**src/rtl/fir_mac_serial.sv**
```systemverilog
// Time-multiplexed FIR: one shared signed MAC, runtime-writable coefficients, rounded/saturated output.
// Sample accepted at edge E pulses out_valid after edge E+TAPS+1; in_ready only in IDLE, so the source holds samples while busy.
module fir_mac_serial #(
  parameter int DW = 16,
  parameter int CW = 8,
  parameter int TAPS = 5,
  parameter int SHIFT = 11,
  parameter int OW = 24,
  parameter logic [TAPS*CW-1:0] COEF_INIT = {8'sd2, 8'sd7, 8'sd8, 8'sd7, 8'sd2}
) (
  input  logic                     clk,
  input  logic                     reset,
  input  logic                     in_valid,
  output logic                     in_ready,
  input  logic [DW-1:0]            in_data,
  input  logic                     coef_we,
  input  logic [$clog2(TAPS)-1:0]  coef_addr,
  input  logic [CW-1:0]            coef_wdata,
  output logic                     busy,
  output logic                     out_valid,
  output logic [OW-1:0]            out_data,
  output logic                     out_sat
);

  localparam int IW = $clog2(TAPS);
  localparam int AW = DW + CW + IW;
  localparam int PW = DW + CW;
  // Output stage works one bit wider than both the accumulator and the output so
  // the rounding add cannot wrap and the clip limits are always representable.
  localparam int EW = ((AW + 1 > OW) ? AW + 1 : OW) + 1;
  localparam logic [IW-1:0] LAST   = IW'(TAPS - 1);
  localparam logic [IW:0]   TAPS_W = (IW + 1)'(TAPS);
  localparam logic signed [EW-1:0] RND  = EW'(1) <<< (SHIFT - 1);
  localparam logic signed [EW-1:0] OMAX = {{(EW-OW+1){1'b0}}, {(OW-1){1'b1}}};
  localparam logic signed [EW-1:0] OMIN = {{(EW-OW+1){1'b1}}, {(OW-1){1'b0}}};

  typedef enum logic [1:0] {S_IDLE, S_MAC, S_OUT} state_t;

  state_t                 state_q, state_d;
  logic signed [DW-1:0]   x_q [TAPS];
  logic signed [DW-1:0]   x_d [TAPS];
  logic signed [CW-1:0]   c_q [TAPS];
  logic signed [CW-1:0]   c_d [TAPS];
  logic signed [AW-1:0]   acc_q, acc_d;
  logic [IW-1:0]          idx_q, idx_d;
  logic                   out_valid_q, out_valid_d;
  logic [OW-1:0]          out_data_q, out_data_d;
  logic                   out_sat_q, out_sat_d;

  logic signed [DW-1:0]   x_sel;
  logic signed [CW-1:0]   c_sel;
  logic signed [PW-1:0]   prod;
  logic signed [EW-1:0]   acc_ext, rsum, rsh;

  assign x_sel   = x_q[idx_q];
  assign c_sel   = c_q[idx_q];
  assign prod    = $signed({{CW{x_sel[DW-1]}}, x_sel}) * $signed({{DW{c_sel[CW-1]}}, c_sel});
  assign acc_ext = {{(EW-AW){acc_q[AW-1]}}, acc_q};
  assign rsum    = acc_ext + RND;
  assign rsh     = rsum >>> SHIFT;

  always_comb begin
    state_d     = state_q;
    x_d         = x_q;
    c_d         = c_q;
    acc_d       = acc_q;
    idx_d       = idx_q;
    out_valid_d = 1'b0;
    out_data_d  = out_data_q;
    out_sat_d   = out_sat_q;
    case (state_q)
      S_IDLE: begin
        if (coef_we && ({1'b0, coef_addr} < TAPS_W)) begin
          c_d[coef_addr] = coef_wdata;
        end
        if (in_valid) begin
          x_d[0] = in_data;
          for (int k = 1; k < TAPS; k++) begin
            x_d[k] = x_q[k-1];
          end
          acc_d   = '0;
          idx_d   = '0;
          state_d = S_MAC;
        end
      end
      S_MAC: begin
        acc_d = acc_q + $signed({{IW{prod[PW-1]}}, prod});
        idx_d = idx_q + 1'b1;
        if (idx_q == LAST) begin
          state_d = S_OUT;
        end
      end
      S_OUT: begin
        if (rsh > OMAX) begin
          out_data_d = OMAX[OW-1:0];
          out_sat_d  = 1'b1;
        end else if (rsh < OMIN) begin
          out_data_d = OMIN[OW-1:0];
          out_sat_d  = 1'b1;
        end else begin
          out_data_d = rsh[OW-1:0];
          out_sat_d  = 1'b0;
        end
        out_valid_d = 1'b1;
        state_d     = S_IDLE;
      end
      default: state_d = S_IDLE;
    endcase
  end

  always_ff @(posedge clk or posedge reset) begin
    if (reset) begin
      state_q     <= S_IDLE;
      acc_q       <= '0;
      idx_q       <= '0;
      out_valid_q <= 1'b0;
      out_data_q  <= '0;
      out_sat_q   <= 1'b0;
      for (int k = 0; k < TAPS; k++) begin
        x_q[k] <= '0;
        c_q[k] <= COEF_INIT[k*CW +: CW];
      end
    end else begin
      state_q     <= state_d;
      acc_q       <= acc_d;
      idx_q       <= idx_d;
      out_valid_q <= out_valid_d;
      out_data_q  <= out_data_d;
      out_sat_q   <= out_sat_d;
      for (int k = 0; k < TAPS; k++) begin
        x_q[k] <= x_d[k];
        c_q[k] <= c_d[k];
      end
    end
  end

  assign in_ready  = (state_q == S_IDLE);
  assign busy      = (state_q != S_IDLE);
  assign out_valid = out_valid_q;
  assign out_data  = out_data_q;
  assign out_sat   = out_sat_q;

endmodule
```
**config.mk**
```make
export PLATFORM = ihp-sg13g2
export DESIGN_NAME = fir_mac_serial
export DESIGN_NICKNAME = d
export VERILOG_FILES = /design/src/rtl/fir_mac_serial.sv
export SDC_FILE = /design/constraint.sdc
export NUM_CORES = 1
export LEC_CHECK = 0
export BUFFER_PORTS_ARGS = -buffer_cell sg13g2_buf_2
export CORE_ASPECT_RATIO = 1.2
export CORE_UTILIZATION = 60
export DETAILED_ROUTE_END_ITERATION = 7
export PLACE_DENSITY = 0.77
export SLEW_MARGIN = 40
export SYNTH_ARGS = -nofsm -noshare
export SYNTH_HDL_FRONTEND = slang
export SYNTH_SLANG_ARGS = --single-unit
```
**constraint.sdc**
```tcl
create_clock -name clk -period 7.9 [get_ports clk]
set_input_delay 0.79 -clock clk [delete_from_list [all_inputs] [get_ports clk]]
set_output_delay 0.79 -clock clk [all_outputs]
set_load 0.01 [all_outputs]
```
==> results.tsv, run 1 <==
stage	metric	value	unit
outcome	status	finished with violations	
outcome	violations	fanout limit	
placement	port_buffers	57	
drt	metal4_length	4332	um
die	start_util	61.48	%
drt	dr.pass1.iters	5	
critical_path	cp_slowest_cell	a221oi_1	
die	core	48120	um^2
critical_path	crit_path_start_kind	flop	
synthesis	synth-simple-area-share	23.29	%
timing	drv_fanout	1	
timing	slew_violations	0	
timing	finalHoldViolations	0	
clocking	ctsResizeCount	0	
synthesis	yosysUniqueCellTypes	39	
drt	dr_total_vias	15210	
placement	place_area	28830	um^2
timing	post-route-period-util	66.08	%
critical_path	rr_worst_depth	28	
grt	grt_pass1_vias	14510	
critical_path	rrSetupSlack	2.68	ns
die	row_count	63	
cells_and_area	utilization	63.15	%
worst_hold_path	hold_depth	2	
grt	grt_max_degree	17	
flow_run	maxCapViolations	0	
clocking	clock_latency	0.40	ns
critical_path	r2r-start	idx_q[1]	
timing	fin_skew	0.04547	ns
die	die_w	237.7	um
critical_path	cp_max_fo	8	
synthesis	synthMuxAreaShare	10.27	%
clocking	htree_levels	5	
timing	finalCriticalPeriod	5.221	ns
clocking	clockBufferDepth	3	
cells_and_area	design_area	30390	um^2
clocking	numCtsBuffers	49	
worst_hold_path	whs_endpoint	out_data[2]	
grt	grtUsageTotal	11.55	%
synthesis	ys_seq_elements	170	
grt	grt_pass1_wl	92740	um
cells_and_area	drive_gt1_share	5.520	%
timing	finalSetupViolCount	0	
clocking	cts_hold_buffers	0	
critical_path	cp.arrival	5.50	ns
drt	drt_iter0_markers	1295	
worst_hold_path	min_from	out_data[2]	
cells_and_area	antenna_cells	0	
timing	worst_pin_slew	0.5516	ns
timing	fin_tns_setup	0	ns
clocking	postCtsSetupRepairBufs	0	
clocking	clk_pin_slew	0.03	ns
drt	wl_metal3	24410	um
synthesis	synthFlopType	dfrbpq_1	
grt	antenna_found_initial	0	
cells_and_area	area_growth	2.717	%
die	tap_cells	0	
grt	grt_overflow	0	
critical_path	reg2reg_to	acc_q[26]	
drt	routed_wirelength	58400	um
critical_path	crit_type	flop to flop	
critical_path	slowest_delay	0.31	ns
synthesis	ys_seq_area_share	28.15	%
timing	rsz0062_at_grt	false	
synthesis	syn_avg_cell_area	13.47	um^2
clocking	cts-root-buf	buf_8	
die	floorplan.die_area	66150	um^2
placement	hpwl	45920	um
die	io_pins	59	
drt	wire_per_inst	26.64	um
synthesis	synth_compound_area_share	16.42	%
drt	drtAntennaViolNets	0	
drt	wl_metal2	29610	um
synthesis	syn_area	29590	um^2
synthesis	synth_comb_area_leader	simple AND/OR/NAND/NOR gates	
drt	drt_drc_violations_left	0	
placement	place_congestion	0.5191	
worst_hold_path	hold_class	flop to flop	
synthesis	synth_fp_nets	2227	
critical_path	cp-end-kind	flop	
die	die_h	278.3	um
synthesis	synth_cells	2196	
timing	fmax	191.6	MHz
cells_and_area	finalNetCount	2215	
drt	via_per_inst	6.937	
timing	fin_hold_ws	0.2789	ns
clocking	cts_tree	built	
timing	slew_headroom	78.00	%
synthesis	ys_warn_count	1	
synthesis	synth_xor_area_share	13.15	%
clocking	cts_sinks	170	
critical_path	worst_ep_required_time	8.18	ns
## cell type report
type / instances / area (um^2)
multi-input combinational: 1713 / 18680
timing repair buffer: 196 / 1526
sequential: 170 / 8328
fill: 2501 / 17730
clock buffer: 49 / 1504
tie: 1 / 7.258
clock inverter: 10 / 54.43
inverter: 53 / 292.1
## worst max-delay path, delay by kind of cell, from the launching register on
| kind | cells | cell delay [ns] |
|---|---|---|
| buf+inv | 6 | 1.34 |
| compound gates | 9 | 1.63 |
| xor+xnor | 7 | 0.99 |
| simple gates | 4 | 0.53 |
| mux | 2 | 0.34 |
| flops | 1 | 0.27 |
## cells in the mapped netlist (3+ instances only)
cell type    n  area share, %
a221oi_1    50            2.5
a21oi_1    117            3.6
o21ai_1    211            6.5
a21oi_2      4           0.20
buf_2       33            1.0
or2_1       26           0.80
xnor2_1    206             10
or4_1        7           0.34
nand3b_1    15           0.64
buf_1      203            5.0
mux2_1     157            9.6
a22oi_1     52            1.9
buf_4       11           0.54
nand3_1     87            2.7
and2_1      48            1.5
and3_1      21           0.90
nor4_1      11           0.40
nand2b_1    29           0.89
and4_1       4           0.20
nor2b_1     20           0.61
mux4_1       5           0.64
nor2_1     183            4.5
xor2_1      62            3.0
buf_8        9           0.72
inv_1       51           0.94
nand4_1     27           0.99
or3_1       24            1.0
dfrbpq_1   170             28
nand2_1    271            6.6
a21o_1      42            1.8
buf_16       3           0.46
nand2_2      3           0.11
nor3_1      25           0.77
## worst max path at each step
stage / start / endpoint / cells after the start
CTS: idx_q[1] / acc_q[26] / 28
floorplan: reset / acc_q[0] / 1
global route: idx_q[1] / acc_q[26] / 28
detailed placement: idx_q[1] / acc_q[26] / 28
finish: idx_q[1] / acc_q[26] / 28
global placement: idx_q[1] / acc_q[26] / 28
## through the flow
stage / instances / setup slack, ns
2_1_floorplan: 2196 / 4.012
3_3_place_gp: 2133 / 2.946
3_5_place_dp: 2133 / 2.731
4_1_cts: 2192 / 2.708
5_1_grt: 2192 / 2.220
6_report: 2192 / 2.679
## registers in the layout (all words and copies together), names as in the netlist
signal / flops
idx_q: 3
state_q: 2
out_data: 17
acc_q: 27
x_q: 80
c_q: 40
out_valid: 1
## layer usage
layer   vias to the layer above  share of wire (%)  GRT usage, %
Metal3                      593                 42         17.25
Metal4                       10                7.4        0.8387
Metal5                        -              0.084             0
Metal1                     7560                  -             -
Metal2                     7042                 51         29.62
## cells in the final DEF, fill, tap and decap left out, types with 5 or more instances in the layout
cell | netlist | layout
a21o_1 | 42 | 42
dfrbpq_1 | 170 | 170
or3_1 | 24 | 24
and2_1 | 48 | 48
nor4_1 | 11 | 11
nand3_1 | 87 | 87
or4_1 | 7 | 7
xor2_1 | 62 | 62
nor3_1 | 25 | 25
o21ai_1 | 211 | 211
a221oi_1 | 50 | 50
a21oi_1 | 117 | 117
nand2_1 | 271 | 271
mux4_1 | 5 | 5
and3_1 | 21 | 21
inv_1 | 51 | 61
nor2_1 | 183 | 183
nand3b_1 | 15 | 15
nand2b_1 | 29 | 29
buf_1 | 203 | 139
buf_8 | 9 | 33
or2_1 | 26 | 26
buf_2 | 33 | 57
xnor2_1 | 206 | 206
nand4_1 | 27 | 27
mux2_1 | 157 | 157
nor2b_1 | 20 | 20
buf_16 | 3 | 16
a22oi_1 | 52 | 52
## kinds of logic after synthesis
group                  Yosys count
XOR/XNOR                       268
buffers and inverters          312
flip-flops                     170
multiplexers                   162
AND/OR/NAND/NOR                807
other                            1
AO/OA/AOI/OAI                  476
Power of run 1 is left out: the tool's default activity adds up to more than one toggle a clock period on the data nets, which glitch-free logic cannot reach.
==> run 2, diff against run 1 <==
Settings changed: ABC_AREA set to 1, PLACE_DENSITY 0.77 to 0.78.
Clock period 7.9 ns to 5.4 ns, I/O delays scaled along.
==> run 2 against run 1 <==
Synthesized area fell by 11%; global-route usage down 0.67 points; die area is 10% lower; routed wire length decreased by 17%; non-clock buffer count shrank 32; register-to-register slack got worse by 1.9 ns; via count fell by 13%; fmax is 13% higher; the flow still finishes with violations (fanout limit); flip-flop and latch count is the same.
==> results.tsv, run 2 <==
stage	metric	value	unit	change
outcome	status	finished with violations		
outcome	violations	fanout limit		
clocking	ctsResizeCount	0		unchanged
synthesis	synth_fp_nets	2122		-4.7%
synthesis	ys_seq_area_share	31.80	%	+3.6 points
timing	worst_pin_slew	0.4806	ns	-0.07096 ns
critical_path	crit_type	flop to flop		
critical_path	path_buf_inv	7		+1
worst_hold_path	whs_endpoint	x_q[47]		
synthesis	synth_top_area_cell	dfrbpq_1		
synthesis	yosysUniqueCellTypes	36		-7.7%
critical_path	slowest_delay	0.31	ns	about the same
drt	dr.pass1.iters	5		unchanged
clocking	htree_levels	5		unchanged
placement	port_buffers	57		unchanged
timing	post-route-period-util	85.84	%	+20 points
timing	fin_hold_ws	0.2860	ns	+0.007106 ns
clocking	numCtsBuffers	49		unchanged
die	die_w	225.7	um	-5.0%
drt	dr.max_layer_used	Metal5		
critical_path	cp_max_fo	8		unchanged
critical_path	reg2reg_to	acc_q[25]		
cells_and_area	largest_reg_flops	80		unchanged
timing	finalSetupViolCount	0		unchanged
drt	dr_total_vias	13190		-13%
grt	grt_max_degree	17		unchanged
cells_and_area	antenna_cells	0		unchanged
die	floorplan.die_area	59560	um^2	-10%
cells_and_area	top_regs	x_q: 80 flops, c_q: 40 flops, acc_q: 27 flops		
clocking	cts_sinks	170		unchanged
synthesis	synth_cells	2091		-4.8%
drt	wire_per_inst	21.89	um	-18%
drt	wl_metal3	19060	um	-22%
timing	finalCriticalPeriod	4.635	ns	-0.5851 ns
grt	grt_pass1_wl	78680	um	-15%
critical_path	cp.arrival	4.88	ns	-0.62 ns
grt	antenna_found_initial	0		unchanged
die	start_util	60.75	%	-0.73 points
cells_and_area	design_area	27880	um^2	-8.3%
synthesis	netlist.area_leader.share	31.80	%	+3.6 points
clocking	clockBufferDepth	3		unchanged
clocking	cts_tree	built		
drt	via_per_inst	5.962		-14%
die	io_pins	59		unchanged
critical_path	rrSetupSlack	0.76	ns	-1.91 ns
drt	routed_wirelength	48450	um	-17%
clocking	clock_latency	0.37	ns	-0.03 ns
cells_and_area	top_register	x_q		
worst_hold_path	hold_class	flop to flop		
die	tap_cells	0		unchanged
drt	wl_metal2	26170	um	-12%
drt	drt_iter0_markers	856		-34%
cells_and_area	drive_gt1_share	10.57	%	+5.1 points
timing	drv_fanout	1		unchanged
timing	fin_skew	0.007551	ns	-0.03792 ns
timing	finalHoldViolations	0		unchanged
clocking	clk_pin_slew	0.03	ns	about the same
placement	place_congestion	0.4997		-3.7%
timing	fin_tns_setup	0	ns	unchanged
critical_path	cp_slowest_cell	dfrbpq_1		
clocking	cts-root-buf	buf_8		
critical_path	r2r-start	idx_q[0]		
cells_and_area	final_common_cell	nand2_1		
drt	drtAntennaViolNets	0		unchanged
cells_and_area	area_growth	6.457	%	
synthesis	ys_seq_elements	170		unchanged
synthesis	synth_common_cells	nand2_1, nor2_1, inv_1		
placement	place_area	26320	um^2	-8.7%
flow_run	maxCapViolations	0		unchanged
placement	hpwl	38740	um	-16%
drt	metal4_length	3166	um	-27%
synthesis	yosysMostFrequentCell	nand2_1		
worst_hold_path	min_from	x_q[47]		
timing	slew_headroom	80.83	%	+2.8 points
drt	drt_drc_violations_left	0		unchanged
clocking	postCtsSetupRepairBufs	0		unchanged
clocking	cts_hold_buffers	0		unchanged
critical_path	worst_ep_required_time	5.65	ns	-2.53 ns
timing	slew_violations	0		unchanged
timing	fmax	215.7	MHz	+13%
synthesis	synthFlopType	dfrbpq_1		
timing	rsz0062_at_grt	false		
grt	grt_overflow	0		unchanged
synthesis	syn_avg_cell_area	12.53	um^2	-7.0%
critical_path	crit_path_start_kind	flop		
die	core	43110	um^2	-10%
grt	grtUsageTotal	10.88	%	-0.67 points
worst_hold_path	hold_depth	2		unchanged
die	row_count	60		-4.8%
critical_path	critPathTopFamily	simple AND/OR/NAND/NOR gates		
cells_and_area	layout_common_cells	nand2_1, nor2_1, inv_1, o21ai_1, dfrbpq_1		
grt	grt_pass1_vias	12780		-12%
cells_and_area	finalNetCount	2236		+0.95%
synthesis	ys_warn_count	1		unchanged
synthesis	syn_area	26190	um^2	-11%
critical_path	rr_worst_depth	41		+46%
die	die_h	263.9	um	-5.2%
synthesis	synth_area_leaders	dfrbpq_1, nand2_1, xnor2_1, xor2_1, nor2_1		
critical_path	cp-end-kind	flop		
run 2: cell types whose count changed after synthesis, sizes merged, moves of 50 or more:
| cell | delta |
|---|---|
| mux2 | -137 |
| xnor2 | -76 |
| nor2 | +74 |
| xor2 | +64 |
| nand2 | +155 |
| inv | +180 |
| buf | -158 |
| a221oi | -50 |
run 2: worst reg2reg max path: cells and delay by family, from the launching register on:
kind | cells | stage delay [ns]
AO/OA/AOI/OAI | 1 | 0.10
flip-flops | 1 | 0.31
buffers and inverters | 7 | 1.05
XOR/XNOR | 7 | 1.14
AND/OR/NAND/NOR | 26 | 1.91
run 2: logic make-up after synthesis:
| family | Yosys count | synth area share, % |
|---|---|---|
| compound gates | 366 | 13.26 |
| flops | 170 | 31.80 |
| simple gates | 944 | 29.69 |
| mux | 20 | 1.386 |
| buf+inv | 334 | 9.650 |
| xor+xnor | 256 | 14.19 |
| other cells | 1 | 0.02771 |
run 2: how the worst max path moves through the flow:
stage | startpoint | cells after the start | end | slack [ns]
3_3_place_gp | idx_q[1] | 43 | acc_q[26] | 1.01
4_1_cts | idx_q[1] | 41 | acc_q[25] | 0.84
2_1_floorplan | reset | 1 | acc_q[0] | 1.76
5_1_grt | idx_q[1] | 43 | acc_q[26] | 0.32
3_5_place_dp | idx_q[0] | 41 | acc_q[25] | 0.89
6_report | idx_q[0] | 41 | acc_q[25] | 0.76
run 2: area by class of cell:
class / count / area [um^2]
multi-input combinational: 1586 / 15330
fill: 2230 / 15230
sequential: 170 / 8328
clock buffer: 49 / 1504
inverter: 233 / 1363
timing repair buffer: 164 / 1297
clock inverter: 10 / 54.43
tie: 1 / 7.258
run 2: routing by layer:
| metal | global-route usage, % | vias up |
|---|---|---|
| Metal4 | 0.6652 | 6 |
| Metal5 | 0 | - |
| Metal3 | 15.51 | 449 |
| Metal2 | 28.94 | 5821 |
| Metal1 | - | 6918 |
run 2: metrics by stage:
stage | utilization [%] | worst slack, ns | std cells
3_3_place_gp | 61.06 | 1.010 | 2154
5_1_grt | 64.68 | 0.3227 | 2213
2_1_floorplan | - | 1.762 | 2091
4_1_cts | 64.68 | 0.8364 | 2213
6_report | 64.68 | 0.7646 | 2213
3_5_place_dp | 61.06 | 0.8904 | 2154
Power of run 2 is left out for the same reason.
==> run 3, diff against run 2 <==
Settings changed: CORE_MARGIN set to 22, CORE_UTILIZATION 60 to 45, PLACE_DENSITY 0.78 to 0.61, RECOVER_POWER set to 100.
==> run 3 against run 2 <==
The run still ends with fanout limit unresolved; register-to-register slack got worse by 0.10 ns; worst hold slack better by 0.0013 ns; largest cell class unchanged; cell count barely moved; fmax is 2.2% lower; utilization decreased by 16 points; worst setup slack worse by 0.10 ns; critical path depth fell by 4.
==> results.tsv, run 3 (synthesis results as in run 2) <==
stage	metric	value	unit	change
critical_path	cp.arrival	5.01	ns	+0.13 ns
critical_path	crit_type	flop to flop		
flow_run	maxCapViolations	0		unchanged
cells_and_area	layout_common_cells	nand2_1, nor2_1, inv_1, o21ai_1, dfrbpq_1		
clocking	clock_latency	0.38	ns	about the same
clocking	ctsResizeCount	0		unchanged
placement	hpwl	40550	um	+4.7%
timing	worst_pin_slew	0.5341	ns	+0.05347 ns
timing	finalSetupViolCount	0		unchanged
drt	dr_total_vias	12890		-2.3%
cells_and_area	finalNetCount	2235		-0.045%
grt	antenna_found_initial	0		unchanged
clocking	clockBufferDepth	3		unchanged
worst_hold_path	hold_class	flop to flop		
timing	worst_slack	0.6627	ns	-0.1019 ns
clocking	cts_sinks	170		unchanged
timing	finalHoldViolations	0		unchanged
grt	grtUsageTotal	8.132	%	-2.8 points
timing	finalCriticalPeriod	4.737	ns	+0.1019 ns
drt	drt_iter0_markers	541		-37%
timing	drv_fanout	1		unchanged
timing	slew_violations	0		unchanged
timing	fmax	211.1	MHz	-2.2%
grt	grt_pass1_wl	79320	um	+0.81%
timing	rsz0062_at_grt	false		
outcome	violations	fanout limit		
die	io_pins	59		unchanged
critical_path	crit_path_start_kind	flop		
drt	via_per_inst	5.825		-2.3%
critical_path	slowest_delay	0.33	ns	+0.02 ns
timing	slew_headroom	78.70	%	-2.1 points
clocking	cts-root-buf	buf_8		
drt	dr.pass1.iters	5		unchanged
cells_and_area	final_common_cell	nand2_1		
cells_and_area	area_growth	6.069	%	
cells_and_area	top_regs	x_q: 80 flops, c_q: 40 flops, acc_q: 27 flops		
clocking	postCtsSetupRepairBufs	0		unchanged
grt	grt_overflow	0		unchanged
die	tap_cells	0		unchanged
placement	port_buffers	57		unchanged
drt	routed_wirelength	49750	um	+2.7%
cells_and_area	largest_reg_flops	80		unchanged
drt	drtAntennaViolNets	0		unchanged
die	row_count	69		+15%
die	die_w	264.2	um	+17%
timing	post-route-period-util	87.73	%	+1.9 points
clocking	numCtsBuffers	49		unchanged
placement	place_congestion	0.4945		-1.0%
drt	drt_drc_violations_left	0		unchanged
critical_path	worst_ep_required_time	5.67	ns	+0.02 ns
critical_path	cp_slowest_cell	o21ai_1		
die	core	57340	um^2	+33%
die	start_util	45.68	%	-15 points
die	floorplan.die_area	81460	um^2	+37%
timing	fin_tns_setup	0	ns	unchanged
timing	fin_skew	0.009681	ns	+0.002130 ns
critical_path	cp-end-kind	flop		
clocking	clk_pin_slew	0.04	ns	about the same
placement	pre_cts_slack	0.8484	ns	-0.04205 ns
cells_and_area	antenna_cells	0		unchanged
cells_and_area	final_cells	2212		-0.045%
drt	wire_per_inst	22.49	um	+2.7%
grt	grt_max_degree	17		unchanged
cells_and_area	top_register	x_q		
cells_and_area	drive_gt1_share	8.725	%	-1.8 points
critical_path	worst_path_most_repeated_cell	nand2_2		
critical_path	cp_max_fo	7		-1
grt	grt_pass1_vias	12930		+1.2%
clocking	cts_hold_buffers	0		unchanged
placement	dp_cells	2153		-0.046%
die	die_h	308.3	um	+17%
outcome	status	finished with violations		
clocking	cts_tree	built		
clocking	htree_levels	5		unchanged
[run 3: routing by layer]
metal   part of all wire (%)  track usage [%]  up-vias  wire, um
Metal1                     -                -     6915         -
Metal2                    53            20.15     5733     26490
Metal3                    43            12.92      238     21480
Metal4                   3.6           0.2408        0      1772
Metal5                     0                0        -         0
[run 3: worst paths after layout]
path	start	endpoint	slack, ns	cells after the start
max	idx_q[1]	acc_q[26]	0.66	37
min reg2reg	x_q[29]	x_q[29]	0.29	2
max reg2reg	idx_q[1]	acc_q[26]	0.66	37
min in group asynchronous	reset	acc_q[8]	0.54	2
max in group asynchronous	reset	c_q[31]	3.63	7
min	x_q[29]	x_q[29]	0.29	2
[run 3: area by class of cell]
type,instances,area [um^2]
clock buffers,49,1504
clock inverters,10,54.43
fillers,3554,29560
inverters,233,1361
multi-input cells,1586,15290
flip-flops and latches,170,8328
tie cells,1,7.258
repair buffers,163,1236
[run 3: metrics by stage]
step           utilization, %  area [um^2]  hold WS [ns]
3_5_place_dp            45.89        26310        0.2791
6_report                48.45        27780        0.2873
3_3_place_gp            45.89        26310        0.2762
4_1_cts                 48.61        27870        0.2666
5_1_grt                 48.45        27780        0.2599
2_1_floorplan               -        26190        0.2658
[run 3: worst max-delay path, delay by kind of cell, from the launching register on]
family                 cells  cell delay [ns]
XOR/XNOR                   4             0.58
AND/OR/NAND/NOR           23             1.82
flip-flops                 1             0.31
AO/OA/AOI/OAI              7             1.28
buffers and inverters      3             0.62
Power of run 3 is left out for the same reason.
